### config.mk
export PLATFORM = asap7
export DESIGN_NAME = mux_rr_arbiter
export DESIGN_NICKNAME = d
export VERILOG_FILES = /design/src/rtl/mux_rr_arbiter.sv
export SDC_FILE = /design/constraint.sdc
export NUM_CORES = 1
export LEC_CHECK = 0
export BUFFER_PORTS_ARGS = -buffer_cell BUFx3_ASAP7_75t_R
export CAP_MARGIN = 0
export CORE_ASPECT_RATIO = 1.4
export CORE_UTILIZATION = 45
export CORNER = TC
export DETAILED_ROUTE_END_ITERATION = 16
export MAX_ROUTING_LAYER = M5
export PLACE_DENSITY = 0.7
export SETUP_SLACK_MARGIN = 15.0
export SYNTH_ARGS = -nofsm -noshare
export SYNTH_HDL_FRONTEND = slang
export SYNTH_SLANG_ARGS = --single-unit
### constraint.sdc
# times in ps, capacitances in fF
create_clock -name clk -period 370 [get_ports clk]
set_input_delay 37 -clock clk [delete_from_list [all_inputs] [get_ports clk]]
set_output_delay 37 -clock clk [all_outputs]
set_load 5 [all_outputs]
### src/rtl/mux_rr_arbiter.sv
// Purpose : round-robin arbiter for a shared 4:1 mux with a bounded hold time per owner.
// Latency : 1 cycle from req to registered gnt/sel; zero-bubble handover between owners.
// Backpres: an owner keeps the grant while it requests, up to MAX_HOLD cycles while others wait.
//
// Ports:
//   clk, rst_n : clock (rising edge), asynchronous active-low reset
//   req[3:0]   : level requests, bit i drives mux input i
//   gnt[3:0]   : registered one-hot grant, zero when idle
//   sel[1:0]   : registered mux select, index of the set gnt bit (held while idle)
//   valid      : any grant active (OR of gnt)
//   hold_cnt   : cycles the current owner has held the grant, saturates at MAX_HOLD
//
// Optional build macro: MUX_ARB_ASSERT_EN compiles in protocol assertions.
module mux_rr_arbiter #(
    parameter int MAX_HOLD = 8
) (
    input  logic       clk,
    input  logic       rst_n,
    input  logic [3:0] req,
    output logic [3:0] gnt,
    output logic [1:0] sel,
    output logic       valid,
    output logic [7:0] hold_cnt
);

    typedef enum logic {IDLE, GRANT} state_t;

    localparam logic [7:0] MAX_HOLD_C = 8'(MAX_HOLD);

    state_t     state, state_nxt;
    logic [1:0] last, last_nxt;
    logic [1:0] sel_nxt;
    logic [3:0] gnt_nxt;
    logic [7:0] hold_nxt;
    logic [3:0] own_mask;
    logic [2:0] pick_all;   // {found, index} searching every requester
    logic [2:0] pick_oth;   // {found, index} with the current owner excluded

    // Search last+1, last+2, last+3, last. The loop runs from the farthest
    // offset so the nearest matching index overwrites and wins.
    function automatic logic [2:0] rr_pick(input logic [3:0] r, input logic [1:0] base);
        logic [2:0] res;
        logic [1:0] idx;
        res = 3'b000;
        for (int k = 3; k >= 0; k--) begin
            idx = base + 2'(k + 1);
            if (r[idx]) begin
                res = {1'b1, idx};
            end
        end
        return res;
    endfunction

    assign own_mask = 4'b0001 << last;
    assign pick_all = rr_pick(req, last);
    assign pick_oth = rr_pick(req & ~own_mask, last);

    always_comb begin
        state_nxt = state;
        gnt_nxt   = gnt;
        sel_nxt   = sel;
        last_nxt  = last;
        hold_nxt  = hold_cnt;
        case (state)
            IDLE: begin
                if (pick_all[2]) begin
                    state_nxt = GRANT;
                    gnt_nxt   = 4'b0001 << pick_all[1:0];
                    sel_nxt   = pick_all[1:0];
                    last_nxt  = pick_all[1:0];
                    hold_nxt  = 8'd1;
                end
            end
            GRANT: begin
                // In GRANT the owner is always 'last'. Release and expiry both
                // rotate to the next other requester, so they share one path.
                if (!req[last] || hold_cnt >= MAX_HOLD_C) begin
                    if (pick_oth[2]) begin
                        gnt_nxt  = 4'b0001 << pick_oth[1:0];
                        sel_nxt  = pick_oth[1:0];
                        last_nxt = pick_oth[1:0];
                        hold_nxt = 8'd1;
                    end else if (!req[last]) begin
                        state_nxt = IDLE;
                        gnt_nxt   = 4'b0000;
                        hold_nxt  = 8'd0;
                    end else begin
                        // Sole requester at the limit: keep it, stay saturated.
                        hold_nxt = MAX_HOLD_C;
                    end
                end else begin
                    hold_nxt = hold_cnt + 8'd1;
                end
            end
            default: begin
                state_nxt = IDLE;
                gnt_nxt   = 4'b0000;
                hold_nxt  = 8'd0;
            end
        endcase
    end

    always_ff @(posedge clk or negedge rst_n) begin
        if (!rst_n) begin
            state    <= IDLE;
            gnt      <= 4'b0000;
            sel      <= 2'd0;
            valid    <= 1'b0;
            hold_cnt <= 8'd0;
            last     <= 2'd3;
        end else begin
            state    <= state_nxt;
            gnt      <= gnt_nxt;
            sel      <= sel_nxt;
            valid    <= |gnt_nxt;
            hold_cnt <= hold_nxt;
            last     <= last_nxt;
        end
    end

`ifdef MUX_ARB_ASSERT_EN
    a_onehot: assert property (@(posedge clk) disable iff (!rst_n) $onehot0(gnt))
        else $error("%0t: gnt not onehot0", $time);
    a_valid: assert property (@(posedge clk) disable iff (!rst_n) valid == (|gnt))
        else $error("%0t: valid differs from OR of gnt", $time);
    a_sel: assert property (@(posedge clk) disable iff (!rst_n) valid |-> gnt[sel])
        else $error("%0t: sel does not match gnt", $time);
    a_hold: assert property (@(posedge clk) disable iff (!rst_n) hold_cnt <= MAX_HOLD_C)
        else $error("%0t: hold_cnt above MAX_HOLD", $time);

    for (genvar i = 0; i < 4; i++) begin : g_req_chk
        a_gnt_req: assert property (@(posedge clk) disable iff (!rst_n)
            $rose(gnt[i]) |-> $past(req[i]))
            else $error("%0t: gnt[%0d] without prior req", $time, i);
        // A request that stays up must be served within the bounded window.
        a_live: assert property (@(posedge clk) disable iff (!rst_n)
            (req[i] && !gnt[i]) |-> ##[0:3*MAX_HOLD+1] (gnt[i] || !req[i]))
            else $error("%0t: req[%0d] starved", $time, i);
    end
`endif

endmodule
### After elaboration in Yosys (flattened, before gate mapping)

Cells that the tools add are included.

* add/subtract/negate cells: 4
* magnitude comparators: 5
* bitwise logic cells: 3
* mux-type cells: 43
* reduce and logical (&&, ||, !) cells: 4
* eq/ne operators: 3
* shifts and indexed selects: 3

Operators with widths (number)
* $mux 3: 8
* $mux 4: 6
* $bmux 1 s2: 8
* $mux 8: 2
* $pmux 8 s2: 1
* $lt 2x3->1 const B: 4
* $mux 1: 12
* $shl 1x2->4 const A: 3
* $add 8x1->8 const B: 1
* $ge 8x4->1 const B: 1
* $pmux 4 s2: 1
* $mux 2: 3
* $add 2x2->2 const B: 2
* $and 4x4->4: 1
* $ne 2x1->1 const B: 2
* $not 4->4: 1
* $pmux 2 s2: 1
* $reduce_or 4->1: 1
* $reduce_and 3->1: 1
* $add 2x1->2 const B: 1
* $ne 2x2->1 const B: 1
* $pmux 1 s2: 1
* $logic_not 1->1: 1
* $logic_or 1x1->1: 1
* $not 1->1: 1

* flip-flop bits (word level): 18
* bits of input ports: 6
* output and inout port bits: 15
* word-level logic and storage cells: 71

### Longest topological paths before layout

Gate-level depths: netlist of run 1.

* depth in word-level cells: 14
* mapped depth: 9
* gate-level depth less buffers: 7

### Least setup slack after synthesis of run 1

OpenSTA, ideal clock, no wires.

* path kind: register to register
* start: register last[0]
* end: register valid
* cell stages (with the launch flop): 8
* library setup time: 8.5 ps
* data required time: 361.5 ps
* setup slack: 53.6 ps
* clock period less this slack: 316.4 ps
* arrival: 307.9 ps
* cells stage by stage: DFFASRHQNx1 BUFx4f OA211x2 OR3x1 AND2x4 AND2x2 AO222x2 OR4x1

* longest elaborated chain between the ends: 14

RTL lines
* from (decl): line 31 `logic [1:0] last, last_nxt;`
* from (signal assigned): line 117 `last <= last_nxt;`
* $shl 1x2->4: line 54 `assign own_mask = 4'b0001 << last;`
* $not 4->4: line 56 `assign pick_oth = rr_pick(req & ~own_mask, last);`
* $and 4x4->4: line 56
* $bmux 1 s2: line 47 `if (r[idx]) begin`
* $mux 1 (implied by the code): line 47
* $mux 3 (4 in series): line 47
* $shl 1x2->4: line 79 `gnt_nxt = 4'b0001 << pick_oth[1:0];`
* $mux 4: line 78 `if (pick_oth[2]) begin`
* $mux 4: line 77 `if (!req[last] || hold_cnt >= MAX_HOLD_C) begin`
* $pmux 4 s2 *: line 64 `case (state)`
* via gnt_nxt[3]: line 33 `logic [3:0] gnt_nxt;`
* $reduce_or 4->1 *: line 115 `valid <= |gnt_nxt;`
* to (signal assigned): line 115
* to (decl): line 22 `output logic valid,`

The timed path passes the listed nets; every way through them passes the cells marked *. The select of a mux whose other input is x is not followed.
A chain may end at the register's enable or synchronous reset.

### Worst setup path in the final report of run 1

Same ends and word-level chain as after synthesis.

==> reports/results.ini, run 1 <==
[floorplanning]
initial_core_util_pct = 47.6
design.core.area_um2 = 33.9
num_rows = 25
die_area_um2 = 64.1
die_height_um = 9.08
die_x_um = 7.06
io_pins = 21

[logic_synthesis]
synth_xor_area_share_pct = 2.98
syn_inst = 128
ys_ff_latch = 14
synthArstFlopShare_pct = 100
synth-compound-area-share_pct = 30.0
syn-cell-area_um2 = 16.1
ys_top_cells_by_area = DFFASRHQNx1 33%, INVx1 5.4%, AOI21x1 5.1%
synth_top_cell_by_area = DFFASRHQNx1
synth_area_per_cell_um2 = 0.126
synthFlopType = DFFASRHQNx1
synth-adder-area-share_pct = 0
synth_comb_area_leader = compound AO/OA/AOI/OAI gates
synthDistinctLibCells = 31
yosys.area_share.simple_pct = 21.0
yosysSeqAreaShare_pct = 32.9
ys_warn_count = 1
synth_top_area_share_pct = 32.9

[placed_design]
place.detailed.hpwl_um = 243
io_buffers = 16
place_congestion = 0.500

[power]
peakVddDrop_uv = 7150
comb_power_share_pct = 64.5
switching_share_pct = 44.1
leakage_nw = 13.0
p_seq_share_pct = 25.9
switching_power_mw = 0.150
power_mw = 0.341
internal-power_mw = 0.190
power_density_nw_per_um2 = 17700
p_clk_share_pct = 9.5

[global_routing]
grt_pass1_wl_um = 486
grt_pass1_vias = 1123
grt_usage_pct = 7.74
grt-ovfl-total = 0
grt_max_degree = 15

[setup_path]
crit_required_ps = 411
r2r_slack_ps = 31
critical_path_class = reg -> reg
end_kind = flip-flop
critPathMaxStageDelay_ps = 102
worst-endpoint-arrival_ps = 380
slowest_stage = DFFASRHQNx1
cp-start-kind = flip-flop
cp_cell_sequence = OR5x1, OA31x2, OA21x2, AND2x4, AND2x2, AO222x2, OR4x1
path_max_fanout = 13

[cells_and_area]
num-fill-cells = 211
utilization_pct = 56.8
nets = 163
area_delta_synth_final_pct = 19.4
antenna_cells = 0
layout-drive-gt1-share_pct = 34.0

[timing]
report.final.slew_viol_count = 0
skew_ps = 2.94
fin_crit_ps = 339
finalSetupViolCount = 0
slew_headroom_pct = 67.7
post-route-period-util_pct = 91.5
clock.fmax_mhz = 2950
tns_ps = 0
rsz0062_at_grt = false
hold_viol = 0
worstMarginPinSlew_ps = 103
whs_ps = 1.76

[job]
max_cap_viol_count = 0

[cts]
clk_pin_slew_ps = 27
postCtsSetupBuffers = 0
root_buffer = BUFx2
cts_sinks = 14
htreeDepth = 1
cts_made_buffers = 3
clock_latency_ps = 43
cts_tree = done
clockBufferDepth = 2

[routing]
wl_m4_um = 14
totalWireLength_um = 299
first_pass_iters = 3
drt-m2-wl_um = 112
vias = 1194
drtIter0Drc = 78
wl_m3_um = 160
avgRoutedWirePerCell_um = 1.45
ant_nets = 0
drc = 0
via_per_inst = 5.80

[worst_hold_path]
hold_class = in -> async

[run_status]
outcome = finished clean

layout make-up:
type	count	area, um2	share of cell area (%)
Clock buffer	4	0.394	2.04
Inverter	20	0.875	4.54
Multi-Input combinational cell	80	8.70	45.2
Sequential cell	14	5.31	27.6
Tap cell	50	1.46	7.57
Tie cell	18	0.787	4.09
Timing Repair Buffer	20	1.74	9.01
cells in the final DEF (no fill, tap or decap):
cell type     n
OR5x1         2
AO222x2       1
OA21x2        6
OA22x2        1
AOI22x1       1
NOR2x1        6
DFFASRHQNx1  14
BUFx3        19
TIEHIx1      14
AO21x1        9
AO221x1       3
INVx1        20
OR3x1         4
OR2x2         5
XNOR2x2       3
AND2x2        5
NAND2x1       6
NOR3x1        1
AO32x1        2
AND2x4        1
AND3x1        3
AOI21x1       7
AND4x1        1
BUFx8         1
OR4x1         2
OA31x2        2
OAI21x1       4
TIELOx1       4
OA211x2       5
BUFx2         4
synth_stat cells, types with 2 or more instances:
cell type and instances:
BUFx6f 3, INVx1 20, AOI21x1 7, XNOR2x2 3, OR2x2 5, OA211x2 5
OA21x2 6, OAI21x1 4, OR3x1 4, AO221x1 3, NAND2x1 6, NOR2x1 6
OR5x1 2, OA31x2 2, DFFASRHQNx1 14, AO32x1 2, OR4x1 2, BUFx2 7
AND3x1 3, AO21x1 9, AND2x2 5
registers in the layout, indices dropped and copies added (netlist names):
name      cells
state         1
last          2
valid         1
gnt           4
hold_cnt      4
sel           2
critical path, delay by kind of cell (launching register included):
kind | cells | cell delay [ps]
DFF | 1 | 102
AOI/OAI and AO/OA | 3 | 92
and+or+nand+nor | 4 | 140
power groups by stage:
stage          clock network [mW]  registers (mW)  logic, mW
2_1_floorplan                   0          0.0831      0.193
3_3_place_gp                    0          0.0891      0.219
3_5_place_dp                    0          0.0898      0.221
4_1_cts                    0.0329          0.0884      0.221
5_1_grt                    0.0343          0.0899      0.229
6_report                   0.0325          0.0884      0.220
through the flow:
step / setup slack, ps / area, um2 / instances
global route: 26.9 / 19.3 / 206
detailed placement: 34.0 / 18.8 / 201
floorplan: 53.6 / 16.8 / 144
CTS: 34.1 / 19.3 / 206
global placement: 40.0 / 18.8 / 201
finish: 31.4 / 19.3 / 206
kinds of logic after synthesis:
kind of cell / count (synthesis)
AOI/OAI and AO/OA: 41
buffers and inverters: 32
DFF: 14
and+or+nand+nor: 36
other: 2
xor gates and xnor gates: 3
layer usage:
| metal | track usage [%] | vias up | share of wire, % |
|---|---|---|---|
| M1 | - | 470 | - |
| M2 | 12.8 | 661 | 37 |
| M3 | 12.3 | 47 | 54 |
| M4 | 1.37 | 16 | 4.7 |
| M5 | 2.42 | 0 | 4.0 |
| M6 | - | 0 | 0 |
| M7 | - | - | 0 |
timing repair:
| item | 4_1_cts | 5_1_grt |
|---|---|---|
| hold buffers | 1 | 0 |
| gates resized for setup | 0 | 0 |
| hold endpoints to repair | 14 | 0 |
final timing paths:
kind	from	endpoint	cells past startpoint
hold / removal	rst_n	hold_cnt[3]	2
setup reg to reg	last[0]	valid	7
hold reg to reg	sel[0]	sel[0]	1
max in group asynchronous	rst_n	last[0]	2
setup / recovery	last[0]	valid	7
min in group clk	req[1]	state	3
Note: power is estimated with default switching activity, not from simulation.
==> run 2: changes to the inputs <==
--- a/config.mk
+++ b/config.mk
@@ -12,7 +12,7 @@
 export CORNER = TC
 export DETAILED_ROUTE_END_ITERATION = 16
 export MAX_ROUTING_LAYER = M5
-export PLACE_DENSITY = 0.7
+export PLACE_DENSITY = 0.73
 export SETUP_SLACK_MARGIN = 15.0
 export SYNTH_ARGS = -nofsm -noshare
 export SYNTH_HDL_FRONTEND = slang
==> constraint.sdc (replaced) <==
# times in ps, capacitances in fF
create_clock -name clk -period 300 [get_ports clk]
set_input_delay 30 -clock clk [delete_from_list [all_inputs] [get_ports clk]]
set_output_delay 30 -clock clk [all_outputs]
set_load 5 [all_outputs]
==> run 2 against run 1 <==
Critical endpoint unchanged. The flow now finishes with violations (negative setup slack). Via count up 3.9%. Total power up 31%. Largest power group unchanged. Combinational power rose by 44%.
==> reports/results.ini, run 2 (synthesis gave the netlist of run 1 again) <==
[run_status]
outcome = complete, but fails checks
violations = negative setup slack

[global_routing]
grt-ovfl-total = 0  ; unchanged
grt_usage_pct = 8.08  ; +0.34 points
grt_pass1_vias = 1185  ; +5.5%
grt_pass1_wl_um = 511  ; +5.1%
grt_max_degree = 13  ; -2

[placed_design]
place.detailed.hpwl_um = 258  ; +6.0%
place_congestion = 0.548  ; +9.6%
dpl_cell_area_um2 = 19.3  ; +2.9%
io_buffers = 16  ; unchanged

[timing]
rsz0062_at_grt = true
clock.fmax_mhz = 3330  ; +13%
post-route-period-util_pct = 100  ; +8.7 points
worstMarginPinSlew_ps = 63.2  ; -40.3 ps
hold_viol = 0  ; unchanged
finalSetupViolCount = 1  ; +1
fin_crit_ps = 301  ; -37.9 ps
postLayoutSetupSlackWorst_ps = -0.621  ; -32.1 ps
report.final.slew_viol_count = 0  ; unchanged
skew_ps = 3.51  ; +0.570 ps
slew_headroom_pct = 80.3  ; +13 points

[setup_path]
cp_top_family = simple AND/OR/NAND/NOR gates
r2r_end = valid
path_max_fanout = 6  ; -7
crit_required_ps = 335  ; -77 ps
cpMostUsedCell = AND2x4
path_buf_inv = 0  ; unchanged
crit_end = valid
cp-start-kind = flip-flop
cp_cell_sequence = OR5x1, OA31x2, OA21x2, AND2x4, AND2x4, AO222x2, OR4x1
r2r_slack_ps = -0.6  ; -32 ps
worst-endpoint-arrival_ps = 335  ; -45 ps
critPathMaxStageDelay_ps = 80  ; -22 ps
end_kind = flip-flop
cp-startpoint = last[1]
path_depth = 7  ; unchanged
slowest_stage = DFFASRHQNx1
critical_path_class = reg -> reg
reg2regPathDepth = 7  ; unchanged
r2r_start = last[1]

[cells_and_area]
layout-drive-gt1-share_pct = 38.8  ; +4.8 points
final_common_cell = BUFx3
top_regs = gnt x4, hold_cnt x4
final_cell_area_um2 = 20.1  ; +4.5%
layout_common_cells = 26 x BUFx3, 20 x INVx1, 14 x DFFASRHQNx1, 14 x TIEHIx1, 8 x AO21x1
antenna_cells = 0  ; unchanged
nets = 173  ; +6.1%
area_delta_synth_final_pct = 24.8
num-fill-cells = 194  ; -8.1%

[floorplanning]
design.core.area_um2 = 33.9  ; unchanged
initial_core_util_pct = 47.6  ; unchanged
io_pins = 21  ; unchanged
die_area_um2 = 64.1  ; unchanged
die_height_um = 9.08  ; unchanged
num_rows = 25  ; unchanged
die_x_um = 7.06  ; unchanged

[power]
peakVddDrop_uv = 7220  ; +1.0%
power_mw = 0.445  ; +31%
leakage_nw = 14.0  ; +7.8%
power_density_nw_per_um2 = 22100  ; +25%

[cts]
clockBufferDepth = 2  ; unchanged
cts_made_buffers = 3  ; unchanged
cts_tree = done
cts_sinks = 14  ; unchanged
clock_latency_ps = 41  ; -2 ps
htreeDepth = 1  ; unchanged
clk_pin_slew_ps = 23  ; -4 ps
root_buffer = BUFx2

[routing]
totalWireLength_um = 309  ; +3.3%
avgRoutedWirePerCell_um = 1.44  ; -0.98%
first_pass_iters = 4  ; +1
vias = 1241  ; +3.9%
drtIter0Drc = 29  ; -63%
via_per_inst = 5.77  ; -0.41%
ant_nets = 0  ; unchanged
drc = 0  ; unchanged

[job]
max_cap_viol_count = 0  ; unchanged

[worst_hold_path]
hold_class = in -> async

==> run 2: per-stage QoR <==
stage | setup WS [ps] | utilization [%] | TNS, ps | hold WS [ps] | instances
6_report | -0.621 | 59.4 | -0.621 | 5.46 | 215
5_1_grt | -7.18 | 59.4 | -7.18 | 3.80 | 215
4_1_cts | -4.45 | 58.8 | -4.45 | 4.48 | 213
3_5_place_dp | 0.610 | 57.1 | 0 | 32.1 | 206
3_3_place_gp | 3.55 | 57.1 | 0 | 31.7 | 206
2_1_floorplan | -9.51 | - | -21.4 | 3.33 | 144
==> run 2: layout make-up <==
cell class / instances / area (um2) / area share (%)
inverter: 20 / 0.875 / 4.35
tap: 50 / 1.46 / 7.25
timing repair buffer: 30 / 2.64 / 13.1
multi-input combinational: 80 / 8.84 / 43.9
sequential: 14 / 5.31 / 26.4
clock buffer: 3 / 0.219 / 1.09
tie: 18 / 0.787 / 3.91
==> run 2: tightest hold or removal path, cell delays in order <==
cell and delay (ps):
BUFx2 13, BUFx2 16, BUFx3 18
==> run 2: layer usage <==
layer / wire (um) / vias up / track usage [%]
M1: - / 489 / -
M2: 108 / 687 / 12.3
M3: 174 / 49 / 14.0
M4: 12 / 16 / 0.586
M5: 14 / 0 / 3.02
M6: 0 / 0 / -
M7: 0 / - / -
==> run 2: how the worst min path moves through the flow <==
| stage | slack (ps) | end | start |
|---|---|---|---|
| after floorplan | 3 | last[0] | rst_n |
| after global placement | 32 | sel[1] | rst_n |
| after detailed placement | 32 | sel[0] | rst_n |
| after CTS | 4 | last[1] | rst_n |
| after global routing | 4 | last[1] | rst_n |
| final | 5 | last[0] | rst_n |
==> run 2: repair_timing <==
item | CTS | global route
hold buffers | 3 | 0
setup buffers | 1 | 2
gates resized for setup | 1 | 1
setup endpoints to repair | 1 | 8
pin swaps | 2 | 3
hold endpoints to repair | 14 | 0
==> run 2: report_power, final <==
group | internal [mW] | total (mW) | switching (mW)
combinational | 0.159 | 0.317 | 0.158
clock | 0.0104 | 0.0258 | 0.0154
sequential | 0.0837 | 0.102 | 0.0187
==> run 3: changes to the inputs <==
--- a/config.mk
+++ b/config.mk
@@ -10,6 +10,7 @@
 export CORE_ASPECT_RATIO = 1.4
 export CORE_UTILIZATION = 45
 export CORNER = TC
+export CTS_BUF_LIST = BUFx4_ASAP7_75t_R BUFx8_ASAP7_75t_R BUFx16f_ASAP7_75t_R
 export DETAILED_ROUTE_END_ITERATION = 16
 export MAX_ROUTING_LAYER = M5
 export PLACE_DENSITY = 0.73
==> run 3 against run 2 <==
The flow now finishes without violations. Worst hold slack improved by 8.6 ps. Critical path depth did not move. Clock power rose by 30%. Via count fell by 2.1%. Sequential power barely moved. Final cell count fell by 0.47%. Core utilization barely moved. Worst setup slack improved by 2.2 ps. Design area barely moved. Non-clock buffer count fell by 1. Clock skew fell by 1.2 ps.
==> reports/results.ini, run 3 (synthesis gave the netlist of run 1 again) <==
[floorplanning]
design.core.area_um2 = 33.9  ; unchanged
initial_core_util_pct = 47.6  ; unchanged
die_area_um2 = 64.1  ; unchanged
num_rows = 25  ; unchanged
io_pins = 21  ; unchanged
die_x_um = 7.06  ; unchanged
die_height_um = 9.08  ; unchanged

[routing]
drtIter0Drc = 22  ; -24%
wl_m3_um = 173  ; -0.57%
ant_nets = 0  ; unchanged
avgRoutedWirePerCell_um = 1.43  ; -0.51%
drt-m2-wl_um = 110  ; +1.9%
first_pass_iters = 2  ; -2
wl_m4_um = 8  ; -33%
drc = 0  ; unchanged
totalWireLength_um = 306  ; -0.97%
vias = 1215  ; -2.1%
via_per_inst = 5.68  ; -1.6%

[cts]
cts_tree = done
clockBufferDepth = 2  ; unchanged
root_buffer = BUFx4
clk_pin_slew_ps = 17  ; -6 ps
htreeDepth = 1  ; unchanged
cts_sinks = 14  ; unchanged
clock_latency_ps = 48  ; +7 ps
cts_made_buffers = 3  ; unchanged

[setup_path]
critical_path_class = reg -> reg
worst-endpoint-arrival_ps = 341  ; +6 ps
critPathMaxStageDelay_ps = 78  ; -2 ps
end_kind = flip-flop
r2r_end = valid
slowest_stage = DFFASRHQNx1
reg2regPathDepth = 7  ; unchanged
r2r_slack_ps = 2  ; +2 ps
path_max_fanout = 6  ; unchanged
r2r_start = last[1]
crit_required_ps = 342  ; +8 ps
cp-start-kind = flip-flop
cp_cell_sequence = OR5x1, OA31x2, OA21x2, AND2x4, AND2x4, AO222x2, OR4x1
cpMostUsedCell = AND2x4

[timing]
slew_headroom_pct = 80.4  ; +0.15 points
report.final.slew_viol_count = 0  ; unchanged
post-route-period-util_pct = 99.5  ; -0.74 points
clock.fmax_mhz = 3350  ; +0.75%
tns_ps = 0  ; +0.621 ps
rsz0062_at_grt = true
finalSetupViolCount = 0  ; -1
hold_viol = 0  ; unchanged
worstMarginPinSlew_ps = 62.7  ; -0.488 ps
fin_crit_ps = 298  ; -2.23 ps
skew_ps = 2.28  ; -1.23 ps

[cells_and_area]
top_regs = gnt x4, hold_cnt x4
utilization_pct = 59.4  ; about the same
area_delta_synth_final_pct = 24.9  ; about the same
final_common_cell = BUFx3
layout-drive-gt1-share_pct = 38.4  ; -0.37 points
nets = 172  ; -0.58%
num-fill-cells = 191  ; -1.5%
layout_common_cells = 26 x BUFx3, 20 x INVx1, 14 x DFFASRHQNx1, 14 x TIEHIx1, 8 x AO21x1
multiInputGateArea_um2 = 8.84  ; unchanged
regArea_um2 = 5.31  ; unchanged
antenna_cells = 0  ; unchanged

[placed_design]
place_congestion = 0.548  ; unchanged
io_buffers = 16  ; unchanged
place.detailed.hpwl_um = 258  ; unchanged

[worst_hold_path]
hold_class = in -> async

[global_routing]
grt_usage_pct = 7.99  ; -0.089 points
grt_max_degree = 15  ; +2
grt_pass1_vias = 1191  ; +0.51%
grt_pass1_wl_um = 509  ; -0.39%
grt-ovfl-total = 0  ; unchanged

[job]
max_cap_viol_count = 0  ; unchanged

[power]
power_density_nw_per_um2 = 22500  ; +1.7%
leakage_nw = 14.1  ; +0.61%
peakVddDrop_uv = 8090  ; +12%

[run_status]
outcome = finished clean

==> run 3: cell types whose count changed in the layout (fill, tap and decap cells not counted), sizes merged <==
cell,change
BUF,-1
==> run 3: power breakdown <==
part	internal (mW)	switching (mW)
combinational	0.158	0.158
clock	0.0180	0.0155
sequential	0.0840	0.0187
total	0.260	0.192
==> run 3: how the worst max path moves through the flow <==
stage	startpoint	endpoint	slack, ps	cells past startpoint
after floorplan	last[0]	valid	-10	7
after detailed placement	last[1]	valid	0.6	7
final	last[1]	valid	2	7
after CTS	last[1]	valid	-2	7
after global routing	last[0]	valid	-5	8
after global placement	last[1]	valid	4	7
==> run 3: critical path, delay by kind of cell (launching register included) <==
kind               cells  cell delay [ps]
AOI/OAI and AO/OA      3               91
DFF                    1               78
and+or+nand+nor        4              123
==> run 3: per-stage QoR <==
stage / instance area [um2] / hold slack [ps] / setup WS, ps / cells / power [mW]
5_1_grt: 20.1 / 15.1 / -4.83 / 214 / 0.469
3_3_place_gp: 19.3 / 31.7 / 3.55 / 206 / 0.402
6_report: 20.1 / 14.1 / 1.60 / 214 / 0.453
3_5_place_dp: 19.3 / 32.1 / 0.610 / 206 / 0.405
4_1_cts: 19.9 / 14.3 / -2.05 / 212 / 0.447
2_1_floorplan: 16.9 / 3.33 / -9.51 / 144 / 0.344
==> run 3: repair_timing <==
action                                  in CTS  in global routing
setup buffers                                1                  2
endpoints found under the setup margin       1                  8
hold buffers                                 2                  0
endpoints found under the hold margin       14                  0
resized for setup                            1                  1
pin swaps                                    2                  3
==> run 3: final cells by class <==
| class | count | share of cell area (%) |
|---|---|---|
| Inverter | 20 | 4.34 |
| Sequential cell | 14 | 26.4 |
| Multi-Input combinational cell | 80 | 43.9 |
| Timing Repair Buffer | 29 | 12.7 |
| Tap cell | 50 | 7.24 |
| Clock buffer | 3 | 1.52 |
| Tie cell | 18 | 3.91 |
==> run 3: layer usage <==
metal	track usage [%]	up-vias	part of all wire (%)
M7	-	-	0
M6	-	0	0
M3	13.9	37	57
M4	0.586	14	2.6
M2	12.2	677	36
M5	2.82	0	4.2
M1	-	487	-
